<file path="config.mk">
export PLATFORM = ihp-sg13g2
export DESIGN_NAME = microcode_sequencer
export DESIGN_NICKNAME = d
export VERILOG_FILES = /design/src/rtl/microcode_sequencer.sv
export SDC_FILE = /design/constraint.sdc
export NUM_CORES = 1
export LEC_CHECK = 0
export BUFFER_PORTS_ARGS = -buffer_cell sg13g2_buf_2
export CAP_MARGIN = 20
export CELL_PAD_IN_SITES_DETAIL_PLACEMENT = 1
export CELL_PAD_IN_SITES_GLOBAL_PLACEMENT = 1
export CORE_AREA = 20 20 83 86
export DETAILED_ROUTE_END_ITERATION = 12
export DIE_AREA = 0 0 103 106
export PLACE_DENSITY = 0.57
export SLEW_MARGIN = 25
export SYNTH_ARGS = -nofsm -noshare
export SYNTH_HDL_FRONTEND = slang
export SYNTH_SLANG_ARGS = --single-unit
</file>
<file path="constraint.sdc">
create_clock -name clk -period 1.3 [get_ports clk]
set_input_delay 0.065 -clock clk [delete_from_list [all_inputs] [get_ports clk]]
set_output_delay 0.065 -clock clk [all_outputs]
set_load 0.1 [all_outputs]
</file>
<file path="src/rtl/microcode_sequencer.sv">
// microcode_sequencer: SAP-1 style control sequencer with a one-hot T-state
// ring. It adds jumps, a sticky halt, single-step and optional
// variable-length instructions. The ring and the halt flag advance on the
// falling edge. Controls are decoded combinationally from them, so they are
// stable by the next rising edge, where the datapath loads.
module microcode_sequencer #(
  parameter int OP_W     = 4,
  parameter int RING_LEN = 6,
  parameter int VAR_LEN  = 0
) (
  input  logic                clk,
  input  logic                low_res,
  input  logic [OP_W-1:0]     op_code,
  input  logic                zero_flag,
  input  logic                run,
  input  logic                step,
  output logic                inc,
  output logic                pc_out_en,
  output logic                low_ld_pc,
  output logic                low_ld_mar,
  output logic                low_mem_out_en,
  output logic                low_ld_ir,
  output logic                low_ir_out_en,
  output logic                low_ld_acc,
  output logic                acc_out_en,
  output logic                sub_add,
  output logic                subadd_out_en,
  output logic                low_ld_b_reg,
  output logic                low_ld_out_reg,
  output logic [RING_LEN-1:0] t_state,
  output logic                halted,
  output logic                instr_done
);

  localparam logic [3:0] OP_LDA = 4'b0000;
  localparam logic [3:0] OP_ADD = 4'b0001;
  localparam logic [3:0] OP_SUB = 4'b0010;
  localparam logic [3:0] OP_JMP = 4'b0011;
  localparam logic [3:0] OP_JZ  = 4'b0100;
  localparam logic [3:0] OP_OUT = 4'b1110;
  localparam logic [3:0] OP_HLT = 4'b1111;

  localparam logic [RING_LEN-1:0] T1_OH = {{(RING_LEN-1){1'b0}}, 1'b1};

  logic [RING_LEN-1:0] t_q, t_nxt, last_oh;
  logic                halted_q, halt_nxt;
  logic                op_hi;
  logic                is_lda, is_add, is_sub, is_jmp, is_jz, is_out, is_hlt;
  logic [2:0]          last_idx;
  logic                at_last, adv, live;

  // A nonzero bit above the 4-bit opcode field turns the instruction into a NOP.
  generate
    if (OP_W > 4) begin : g_op_hi
      assign op_hi = |op_code[OP_W-1:4];
    end else begin : g_no_op_hi
      assign op_hi = 1'b0;
    end
  endgenerate

  // Decode the live opcode. Only T4 onward uses it, after the IR has loaded.
  always_comb begin
    is_lda = 1'b0; is_add = 1'b0; is_sub = 1'b0; is_jmp = 1'b0;
    is_jz  = 1'b0; is_out = 1'b0; is_hlt = 1'b0;
    if (!op_hi) begin
      case (op_code[3:0])
        OP_LDA:  is_lda = 1'b1;
        OP_ADD:  is_add = 1'b1;
        OP_SUB:  is_sub = 1'b1;
        OP_JMP:  is_jmp = 1'b1;
        OP_JZ:   is_jz  = 1'b1;
        OP_OUT:  is_out = 1'b1;
        OP_HLT:  is_hlt = 1'b1;
        default: ;
      endcase
    end
  end

  // Last T-state index: per opcode in variable-length mode, else ring end.
  always_comb begin
    last_idx = 3'd2;
    if (is_lda)                            last_idx = 3'd4;
    if (is_add || is_sub)                  last_idx = 3'd5;
    if (is_jmp || is_jz || is_out || is_hlt) last_idx = 3'd3;
    last_oh = '0;
    if (VAR_LEN != 0) last_oh[last_idx]     = 1'b1;
    else              last_oh[RING_LEN-1]   = 1'b1;
  end

  assign at_last = |(t_q & last_oh);
  assign adv     = !halted_q && (run || step);
  assign live    = low_res && !halted_q;

  // State register: ring and sticky halt, falling edge, async reset.
  always_ff @(negedge clk or negedge low_res) begin
    if (!low_res) begin
      t_q      <= T1_OH;
      halted_q <= 1'b0;
    end else begin
      t_q      <= t_nxt;
      halted_q <= halt_nxt;
    end
  end

  // Next state: HLT in T4 freezes the ring; otherwise wrap or shift.
  always_comb begin
    t_nxt    = t_q;
    halt_nxt = halted_q;
    if (adv) begin
      if (is_hlt && t_q[3]) halt_nxt = 1'b1;
      else if (at_last)     t_nxt    = T1_OH;
      else                  t_nxt    = {t_q[RING_LEN-2:0], 1'b0};
    end
  end

  // Control decode. Everything is held inactive while in reset or halted.
  always_comb begin
    inc = 1'b0; pc_out_en = 1'b0; acc_out_en = 1'b0; sub_add = 1'b0;
    subadd_out_en = 1'b0;
    low_ld_pc = 1'b1; low_ld_mar = 1'b1; low_mem_out_en = 1'b1;
    low_ld_ir = 1'b1; low_ir_out_en = 1'b1; low_ld_acc = 1'b1;
    low_ld_b_reg = 1'b1; low_ld_out_reg = 1'b1;
    instr_done = 1'b0;
    if (live) begin
      instr_done = at_last;
      if (t_q[0]) begin
        pc_out_en  = 1'b1;
        low_ld_mar = 1'b0;
      end
      if (t_q[1]) inc = 1'b1;
      if (t_q[2]) begin
        low_mem_out_en = 1'b0;
        low_ld_ir      = 1'b0;
      end
      if (t_q[3]) begin
        if (is_lda || is_add || is_sub) begin
          low_ir_out_en = 1'b0;
          low_ld_mar    = 1'b0;
        end
        if (is_jmp) begin
          low_ir_out_en = 1'b0;
          low_ld_pc     = 1'b0;
        end
        if (is_jz) begin
          low_ir_out_en = 1'b0;
          low_ld_pc     = ~zero_flag;
        end
        if (is_out) begin
          acc_out_en     = 1'b1;
          low_ld_out_reg = 1'b0;
        end
      end
      if (t_q[4]) begin
        if (is_lda) begin
          low_mem_out_en = 1'b0;
          low_ld_acc     = 1'b0;
        end
        if (is_add || is_sub) begin
          low_mem_out_en = 1'b0;
          low_ld_b_reg   = 1'b0;
        end
      end
      if (t_q[5] && (is_add || is_sub)) begin
        subadd_out_en = 1'b1;
        low_ld_acc    = 1'b0;
        sub_add       = is_sub;
      end
    end
  end

  assign t_state = t_q;
  assign halted  = halted_q;

endmodule

</file>
### Word-level counts from Yosys, hierarchy flattened

Index checks and enable logic that the tools add are counted.

* register bits after elaboration: 7
* output and inout bits: 21
* logic and storage cells: 71

* equality and inequality tests: 6
* multiplexer cells: 49
* bitwise operators: 2
* reduce and logical (&&, ||, !) cells: 12

Operators with widths (number)
* 1-bit two-way mux: 48
* 4-bit by 2-bit == test with 1-bit output, second input constant: 2
* 4-bit == test, second input constant: 2
* 6-bit two-way mux: 1
* 4-bit by 1-bit == test with 1-bit output, second input constant: 1
* 4-bit by 3-bit == test with 1-bit output, second input constant: 1
* 1-bit logical AND: 4
* 4-bit logical NOT: 1
* 1-bit logical OR: 4
* 2-bit AND reduction: 2
* 1-bit inverter: 2
* 1-bit logical NOT: 1

### Depth between registers and ports, before layout

Gate-level depths: netlist of run 1.

* word-level depth: 9
* gate-level depth with buffers: 4

==> summary.txt, run 1 <==
Status
  – Status: complete, but fails checks
  – Violated checks: negative setup slack

Setup path
  – Worst setup EP type: output port
  – R2R setup slack: 0.35 ns
  – Crit start category: flop
  – WP data arrival: 1.52 ns
  – CP Class: reg2out
  – Crit-path max FO: 4
  – Required time of the critical path: 1.24 ns

Clock tree
  – Worst-path clk slew: 0.03 ns
  – Clk buf depth: 2
  – Root Buffer: buf_2
  – H-tree levels: 1
  – Hold_buf cts: 0
  – CTS Buf Count: 3
  – Worst-Skew Late Latency: around 0.20 ns
  – Clk sinks: 7
  – TritonCTS clock tree: done

Finish
  – Post-route cell area: 2310 um^2
  – Synth-to-layout area growth: 154.6%
  – Final core utilization: 61.20%
  – Nets: 141
  – Share of cells above drive strength 1: 47.33%
  – N_diodes: 0
  – Most frequent cells in the layout: buf_16, buf_1, buf_2
  – Final Non-Filler Cells: 131
  – Commonest non-fill, non-tap cell in the layout: buf_16

Detailed routing
  – DR vias/cell: 4.947
  – Metal3 routed WL: 1178 um
  – Routed len/inst: roughly 24 um
  – Initial drt markers: 38
  – Post-route DRC: 0
  – Drt total wl: 3122 um
  – Antenna-violating nets left: 0
  – DR vias: 648
  – WL Metal2: about 1900 um
  – Metal4 WL: 28 um
  – Drt pass-1 iters: 4

Placed design
  – Routability cong.: 0.4963
  – Port buffer count: 29
  – Placed inst area: around 1900 um^2
  – Dpl cells: 117
  – Placed wire-length estimate: 2485 um

Synth
  – Library cells used by synthesis: 20
  – Synthesized area: 907.2 um^2
  – Yosys warns: 1
  – Mean Syn Cell Area: 13.96 um^2
  – Mapped Nets: 74
  – Post-Synthesis Cells: 65
  – Register area share after synthesis: 37.80%
  – FF+latch count, synth: 7

Floorplan
  – Die ar.: between 10000 and 15000 um^2
  – N_taps: 0
  – Initial Utilization: 24.04%
  – Rows: 16
  – Core ar.: 3774 um^2
  – IO Count: 30
  – Die W: 103 um
  – Die Height: 106 um

Timing
  – Final worst slack: -0.2849 ns
  – Slew Limit Fails: 0
  – Unrepaired setup endpoints after global routing: true
  – Slew @ Worst Pin: 0.2280 ns
  – Slew margin rel.: 90.91%
  – Final setup vio count: 17
  – Pins over their fanout limit: 0
  – Hold Fails Final Rpt: 0
  – Total negative setup slack: -3.759 ns
  – Setup Skew: a little over 0.01 ns

Global route
  – First-pass GRT wire length: 4665 um
  – GRT Residual Overflow: 0
  – Number of global-route vias before repair: 696
  – Largest net degree at the start of global routing: 8
  – Total GRT Usage: 4.123%
  – Initial antenna violation count: 0

Min path
  – Hold Crit Class: reg2reg

Job
  – Max cap viols: 0

Power
  – Pwr Density: 205.9 nW/um^2
  – Worst vdd rail ir drop: 1.970 mV
  – Lkg Pwr: 0.1119 uW
power breakdown:
group | switching (uW) | internal [uW]
Clock | 88.1 | 64.8
Sequential | 0 | 288
Combinational | 18.8 | 15.7
Total | 107 | 369
metal layers:
layer | part of all wire (%) | vias to the layer above | track usage, %
Metal1 | - | 355 | -
Metal5 | 0 | - | 0
Metal2 | 61 | 289 | 11.54
Metal4 | 0.90 | 0 | 0
Metal3 | 38 | 4 | 5.826
per-stage QoR:
stage	worst slack (ns)	hold slack [ns]	total power, uW
floorplan	-1.218	0.3351	327.3
global placement	-0.1283	0.3374	348.9
detailed placement	-0.1568	0.3375	350.4
CTS	-0.3003	0.3622	477.6
global route	-0.3524	0.3551	502.9
finish	-0.2849	0.3458	475.6
cells by family after synthesis:
kind of cell | after synthesis | share of synthesized area (%)
AO/OA/AOI/OAI | 10 | 11.40
XOR/XNOR | 1 | 1.600
buffers and inverters | 11 | 7.200
flip-flops | 7 | 37.80
multiplexers | 5 | 10.00
AND/OR/NAND/NOR | 31 | 32.00
final cells by class:
class | count | area [um^2]
inverters | 8 | 56.25
repair buffers | 58 | 1310
clock inverters | 8 | 43.55
multi-input cells | 47 | 517.1
clock buffers | 3 | 27.22
flip-flops and latches | 7 | 355.6
fillers | 236 | 1464
worst paths after layout:
check,start,end,depth (start not counted)
max,halted$_DFFE_NN0P_,low_ld_pc,4
min,t_state[1]$_DFFE_NN0P_,t_state[1]$_DFFE_NN0P_,1
max reg2reg,t_state[3]$_DFFE_NN0P_,t_state[0]$_DFFE_NN1P_,5
min reg2reg,t_state[1]$_DFFE_NN0P_,t_state[1]$_DFFE_NN0P_,1
max in group asynchronous,low_res,t_state[3]$_DFFE_NN0P_,2
min in group asynchronous,low_res,t_state[5]$_DFFE_NN0P_,1
worst max-delay path, cell delays in order (launching register included):
cell      delay (ns)
dfrbpq_2        0.18
nor2b_2         0.09
and3_1          0.15
o21ai_1         0.13
buf_16          0.13
Yosys cell counts:
master,number,area share (%)
nand3_1,1,1.0
nand2b_1,1,1.0
nand4_1,1,1.2
and2_1,3,3.0
a221oi_1,2,3.2
inv_1,9,5.4
and3_1,7,9.8
or2_1,1,1.0
a22oi_1,1,1.2
nor2_1,8,6.4
dfrbpq_1,7,38
nor2b_2,1,1.4
nor2b_1,4,4.0
buf_1,1,0.80
xor2_1,1,1.6
mux2_1,5,10
buf_2,1,1.0
nand2_1,4,3.2
o21ai_1,6,6.0
a21oi_1,1,1.0
repair_timing:
| action | in CTS | in global routing |
|---|---|---|
| endpoints found under the setup margin | 21 | 20 |
| pin swaps | 5 | 1 |
| resized for setup | 31 | 9 |
| setup buffers | 3 | 3 |
flip-flops by register name (all words and copies together) (netlist names):
signal and flops:
halted 1, t_state 6
Note: power is estimated with default switching activity, not from simulation.
==> run 2: changes to the inputs <==
Settings changed: ABC_AREA set to 0, CTS_CLUSTER_DIAMETER set to 80, SETUP_SLACK_MARGIN set to 0.2.
==> summary.txt, run 2 (synthesized netlist as in run 1, its figures left out) <==
Global route
  – Initial antenna violation count: 0 (unchanged)
  – GRT Residual Overflow: 0 (unchanged)
  – Largest net degree at the start of global routing: 8 (unchanged)
  – Number of global-route vias before repair: 720 (+3.4%)
  – First-pass GRT wire length: 5716 um (+23%)
  – Total GRT Usage: 5.115% (+0.99 points)

Timing
  – Total negative setup slack: -4.695 ns (-0.9363 ns)
  – Unrepaired setup endpoints after global routing: true
  – Slew @ Worst Pin: 0.2673 ns (+0.03931 ns)
  – Slew Limit Fails: 0 (unchanged)
  – Final setup vio count: 20 (+3)
  – Setup Skew: 0.02852 ns (+0.01823 ns)
  – Final worst slack: -0.3443 ns (-0.05935 ns)
  – Pins over their fanout limit: 0 (unchanged)
  – Slew margin rel.: 89.34% (-1.6 points)
  – Hold Fails Final Rpt: 0 (unchanged)
  – Min Hold Slack: 0.3697 ns (+0.02392 ns)

Floorplan
  – Die Height: 106 um (unchanged)
  – Die W: 103 um (unchanged)
  – Initial Utilization: 24.04% (unchanged)
  – Die ar.: 10920 um^2 (unchanged)
  – Rows: 16 (unchanged)
  – N_taps: 0 (unchanged)
  – IO Count: 30 (unchanged)
  – Core ar.: 3774 um^2 (unchanged)

Min path
  – Hold Crit Class: reg2reg

Power
  – Worst vdd rail ir drop: 2.346 mV (+19%)
  – Lkg Pwr: 0.1035 uW (-7.5%)
  – Sequential share of power: 56.5% (-4.1 points)
  – Clock network fraction of design power: 32.6% (+0.4 points)
  – Pwr Density: 203.4 nW/um^2 (-1.2%)
  – Gate power share: 10.9% (+3.6 points)
  – Sw frac: 24.31% (+1.8 points)
  – P_sw: 123.8 uW (+16%)
  – Internal Power: 385.3 uW (+4.5%)

Setup path
  – R2R setup slack: 0.24 ns (-0.11 ns)
  – Reg-to-Reg End: t_state[1]$_DFFE_NN0P_
  – Worst setup EP type: output port
  – R2R cell count: 5 (unchanged)
  – Worst Setup SP: halted$_DFFE_NN0P_
  – WP data arrival: 1.58 ns (+0.06 ns)
  – CP Class: reg2out
  – Crit start category: flop
  – CP endpoint: low_ld_b_reg
  – Crit-path max FO: 4 (unchanged)
  – Required time of the critical path: 1.24 ns (about the same)
  – Critical R2R Launch: t_state[3]$_DFFE_NN0P_

Finish
  – Largest register FFs: 6 (unchanged)
  – Synth-to-layout area growth: 176.0%
  – Share of cells above drive strength 1: 47.06% (-0.27 points)
  – Final Non-Filler Cells: 136 (+3.8%)
  – Nets: 146 (+3.5%)
  – Fillers: 228 (-3.4%)
  – N_diodes: 0 (unchanged)
  – Most frequent cells in the layout: buf_16, buf_1, inv_1

Placed design
  – Routability cong.: 0.4849 (-2.3%)
  – Port buffer count: 29 (unchanged)
  – Placement Setup Slack: -0.1512 ns (+0.005549 ns)
  – Placed wire-length estimate: 2799 um (+13%)
  – Dpl cells: 116 (-0.85%)

Clock tree
  – Worst-path clk slew: 0.03 ns (about the same)
  – TritonCTS clock tree: done
  – CTS Buf Count: 3 (unchanged)
  – Root Buffer: buf_2
  – Clk sinks: 7 (unchanged)
  – H-tree levels: 1 (unchanged)
  – Worst-Skew Late Latency: 0.22 ns (+0.02 ns)
  – Hold_buf cts: 0 (unchanged)
  – Clk buf depth: 2 (unchanged)

Detailed routing
  – Drt total wl: 4320 um (+38%)
  – DR vias: 765 (+18%)
  – Drt pass-1 iters: 4 (unchanged)
  – Initial drt markers: 32 (-16%)
  – DR vias/cell: 5.625 (+14%)
  – Routed len/inst: 31.76 um (+33%)
  – Post-route DRC: 0 (unchanged)
  – Antenna-violating nets left: 0 (unchanged)

Status
  – Status: complete, but fails checks
  – Violated checks: negative setup slack

Job
  – Max cap viols: 0 (unchanged)
## run 2: cell count changes in the layout (fill, tap and decap cells not counted), sizes merged
cell | previous run | this run
buf | 61 | 66
## run 2: power groups by stage
stage	Sequential [uW]	Combinational (uW)	Clock, uW
2_1_floorplan	291	10.9	26.1
3_3_place_gp	290	32.2	26.1
3_5_place_dp	290	34.3	26.1
4_1_cts	288	44.2	160
5_1_grt	287	58.9	187
6_report	288	55.4	166
## run 2: metrics by stage
| step | power [uW] | cell area [um^2] | util (%) |
|---|---|---|---|
| after CTS | 491.8 | 2295 | 60.82 |
| final | 509.3 | 2504 | 66.35 |
| after detailed placement | 350.9 | 1882 | 49.86 |
| after global placement | 348.8 | 1882 | 49.86 |
| after global routing | 532.8 | 2504 | 66.35 |
| after floorplan | 327.6 | 948.9 | - |
## run 2: worst min path at each step
| stage | to | startpoint | cells past startpoint |
|---|---|---|---|
| 3_5_place_dp | t_state[1]$_DFFE_NN0P_ | t_state[1]$_DFFE_NN0P_ | 1 |
| 4_1_cts | t_state[1]$_DFFE_NN0P_ | t_state[1]$_DFFE_NN0P_ | 1 |
| 5_1_grt | t_state[1]$_DFFE_NN0P_ | t_state[1]$_DFFE_NN0P_ | 1 |
| 6_report | t_state[1]$_DFFE_NN0P_ | t_state[1]$_DFFE_NN0P_ | 1 |
| 3_3_place_gp | t_state[1]$_DFFE_NN0P_ | t_state[1]$_DFFE_NN0P_ | 1 |
| 2_1_floorplan | instr_done | low_res | 2 |
## run 2: per-layer routing
layer   wire, um  track usage (%)  vias to the layer above
Metal5         0                0                        -
Metal4       173                0                        0
Metal2      2753            16.05                      368
Metal3      1392            5.991                       33
Metal1         -                -                      364
## run 2: timing repair
action,in CTS,in global routing
setup endpoints to repair,27,27
hold endpoints to repair,0,0
setup buffers,4,6
pin swaps,7,5
resized for setup,35,15
## run 2: final cells by class
type	instances	area, um^2	area share (%)
Clock buffer	3	27.22	1.087
Clock inverter	8	43.55	1.739
Inverter	8	59.88	2.391
Multi-Input combinational cell	47	526.2	21.01
Sequential cell	7	355.6	14.20
Timing Repair Buffer	63	1491	59.57
## run 2: critical path, cell delays in order, from the launching register on
cell	delay, ns
dfrbpq_2	0.19
nor2b_2	0.09
and2_2	0.15
nand3_1	0.09
buf_4	0.11
buf_16	0.09
==> run 3: changes to the inputs <==
Settings changed: GPL_TIMING_DRIVEN set to 0.
==> summary.txt, run 3 (synthesized netlist as in run 1, its figures left out) <==
Status
  – Status: complete, but fails checks
  – Violated checks: negative setup slack

Clock tree
  – Clk sinks: 7 (unchanged)
  – Hold_buf cts: 0 (unchanged)
  – TritonCTS clock tree: done
  – Clk buf depth: 2 (unchanged)
  – Worst-path clk slew: 0.03 ns (about the same)
  – Worst-Skew Late Latency: 0.20 ns (-0.02 ns)
  – CTS Buf Count: 3 (unchanged)
  – Root Buffer: buf_2
  – H-tree levels: 1 (unchanged)

Placed design
  – Placed wire-length estimate: 2220 um (-21%)
  – Placement Setup Slack: -0.2863 ns (-0.1351 ns)
  – Port buffer count: 29 (unchanged)
  – Routability cong.: 0.4800 (-1.0%)

Floorplan
  – Rows: 16 (unchanged)
  – N_taps: 0 (unchanged)
  – Initial Utilization: 24.04% (unchanged)
  – Die Height: 106 um (unchanged)
  – IO Count: 30 (unchanged)
  – Die W: 103 um (unchanged)
  – Die ar.: 10920 um^2 (unchanged)
  – Core ar.: 3774 um^2 (unchanged)

Power
  – Pwr Density: 241.2 nW/um^2 (+19%)
  – Gate power share: 10.5% (-0.4 points)
  – P_sw: 101.2 uW (-18%)
  – Internal Power: 385.8 uW (+0.11%)
  – Clock network fraction of design power: 30.4% (-2.2 points)
  – Worst vdd rail ir drop: 1.130 mV (-52%)
  – Sequential share of power: 59.1% (+2.6 points)
  – Lkg Pwr: 0.1249 uW (+21%)
  – Sw frac: 20.78% (-3.5 points)

Timing
  – Pins over their fanout limit: 0 (unchanged)
  – Final setup vio count: 16 (-20%)
  – Slew Limit Fails: 0 (unchanged)
  – Final worst slack: -0.3177 ns (+0.02663 ns)
  – Hold Fails Final Rpt: 0 (unchanged)
  – Total negative setup slack: -3.782 ns (+0.9131 ns)
  – Setup Skew: 0.01811 ns (-0.01041 ns)
  – Slew margin rel.: 91.17% (+1.8 points)
  – Unrepaired setup endpoints after global routing: true
  – Slew @ Worst Pin: 0.2215 ns (-0.04585 ns)

Job
  – Max cap viols: 0 (unchanged)

Finish
  – Nets: 130 (-11%)
  – Largest register FFs: 6 (unchanged)
  – Commonest non-fill, non-tap cell in the layout: buf_8
  – Multi-input gate area: 517.1 um^2 (-1.7%)
  – Synth-to-layout area growth: 122.6%
  – Share of cells above drive strength 1: 48.33% (+1.3 points)
  – N_diodes: 0 (unchanged)
  – Final core utilization: 53.51% (-13 points)
  – Most frequent cells in the layout: buf_8, inv_1, buf_1
  – Register Area: 353.8 um^2 (-0.51%)
  – Fillers: 247 (+8.3%)

Detailed routing
  – Initial drt markers: 42 (+31%)
  – DR vias/cell: 5.008 (-11%)
  – Post-route DRC: 0 (unchanged)
  – Drt pass-1 iters: 4 (unchanged)
  – DR vias: 601 (-21%)
  – Drt total wl: 3014 um (-30%)
  – Routed len/inst: 25.12 um (-21%)
  – Antenna-violating nets left: 0 (unchanged)

Setup path
  – Required time of the critical path: 1.24 ns (about the same)
  – CP Class: reg2out
  – Crit-path max FO: 5 (+1)
  – Worst setup EP type: output port
  – Crit start category: flop
  – WP data arrival: 1.55 ns (-0.03 ns)

Min path
  – Hold Crit Class: reg2reg

Global route
  – First-pass GRT wire length: 4291 um (-25%)
  – GRT Residual Overflow: 0 (unchanged)
  – Largest net degree at the start of global routing: 9 (+1)
  – Initial antenna violation count: 0 (unchanged)
  – Total GRT Usage: 3.747% (-1.4 points)
  – Number of global-route vias before repair: 632 (-12%)
-- run 3: stage by stage --
stage | power, uW | instance area, um^2 | hold WS, ns | std cells
3_5_place_dp | 345.3 | 1227 | 0.3288 | 96
6_report | 487.1 | 2019 | 0.3424 | 120
2_1_floorplan | 327.6 | 948.9 | 0.3351 | 65
4_1_cts | 479.5 | 1912 | 0.3476 | 115
3_3_place_gp | 344.2 | 1212 | 0.3279 | 94
5_1_grt | 512.2 | 2019 | 0.3566 | 120
-- run 3: worst paths after layout --
path / start / to / slack, ns / depth (start not counted)
min reg2reg: t_state[1]$_DFFE_NN0P_ / t_state[1]$_DFFE_NN0P_ / 0.34 / 1
max: halted$_DFFE_NN0P_ / low_ld_mar / -0.32 / 5
max reg2reg: t_state[3]$_DFFE_NN0P_ / t_state[1]$_DFFE_NN0P_ / 0.27 / 6
min: t_state[1]$_DFFE_NN0P_ / t_state[1]$_DFFE_NN0P_ / 0.34 / 1
max in group asynchronous: low_res / t_state[1]$_DFFE_NN0P_ / 0.31 / 2
min in group asynchronous: low_res / t_state[5]$_DFFE_NN0P_ / 0.69 / 1
-- run 3: area by class of cell --
| cell class | instances | share of cell area, % |
|---|---|---|
| repair buffers | 45 | 49.06 |
| multi-input cells | 47 | 25.61 |
| flip-flops and latches | 7 | 17.52 |
| plain buffers | 2 | 1.617 |
| clock inverters | 8 | 2.156 |
| inverters | 8 | 2.695 |
| clock buffers | 3 | 1.348 |
-- run 3: worst max-delay path: stages (launching register included) --
cell and delay [ns]:
dfrbpq_2 0.19, nor2b_2 0.09, buf_1 0.09, buf_2 0.09, o21ai_1 0.10, buf_8 0.14
-- run 3: layer usage --
metal   global-route usage, %  vias up  routed length (um)
Metal1                      -      332                   -
Metal2                  11.31      267                2015
Metal3                  4.707        2                 986
Metal4                      0        0                  12
Metal5                      0        -                   0
-- run 3: power by group through the flow --
stage               registers, uW  clock network, uW  logic [uW]
floorplan                     291               26.1        10.9
global placement              290               26.1        27.6
detailed placement            290               26.1        28.8
CTS                           288                145        46.8
global route                  287                170        54.9
finish                        288                148        51.1
-- run 3: timing repair --
item                                   4_1_cts  5_1_grt
setup buffers                                9        5
endpoints found under the hold margin        0        0
pin swaps                                    8        2
gates cloned                                 0        0
resized for setup                           63        6
setup endpoints to repair                   26       27
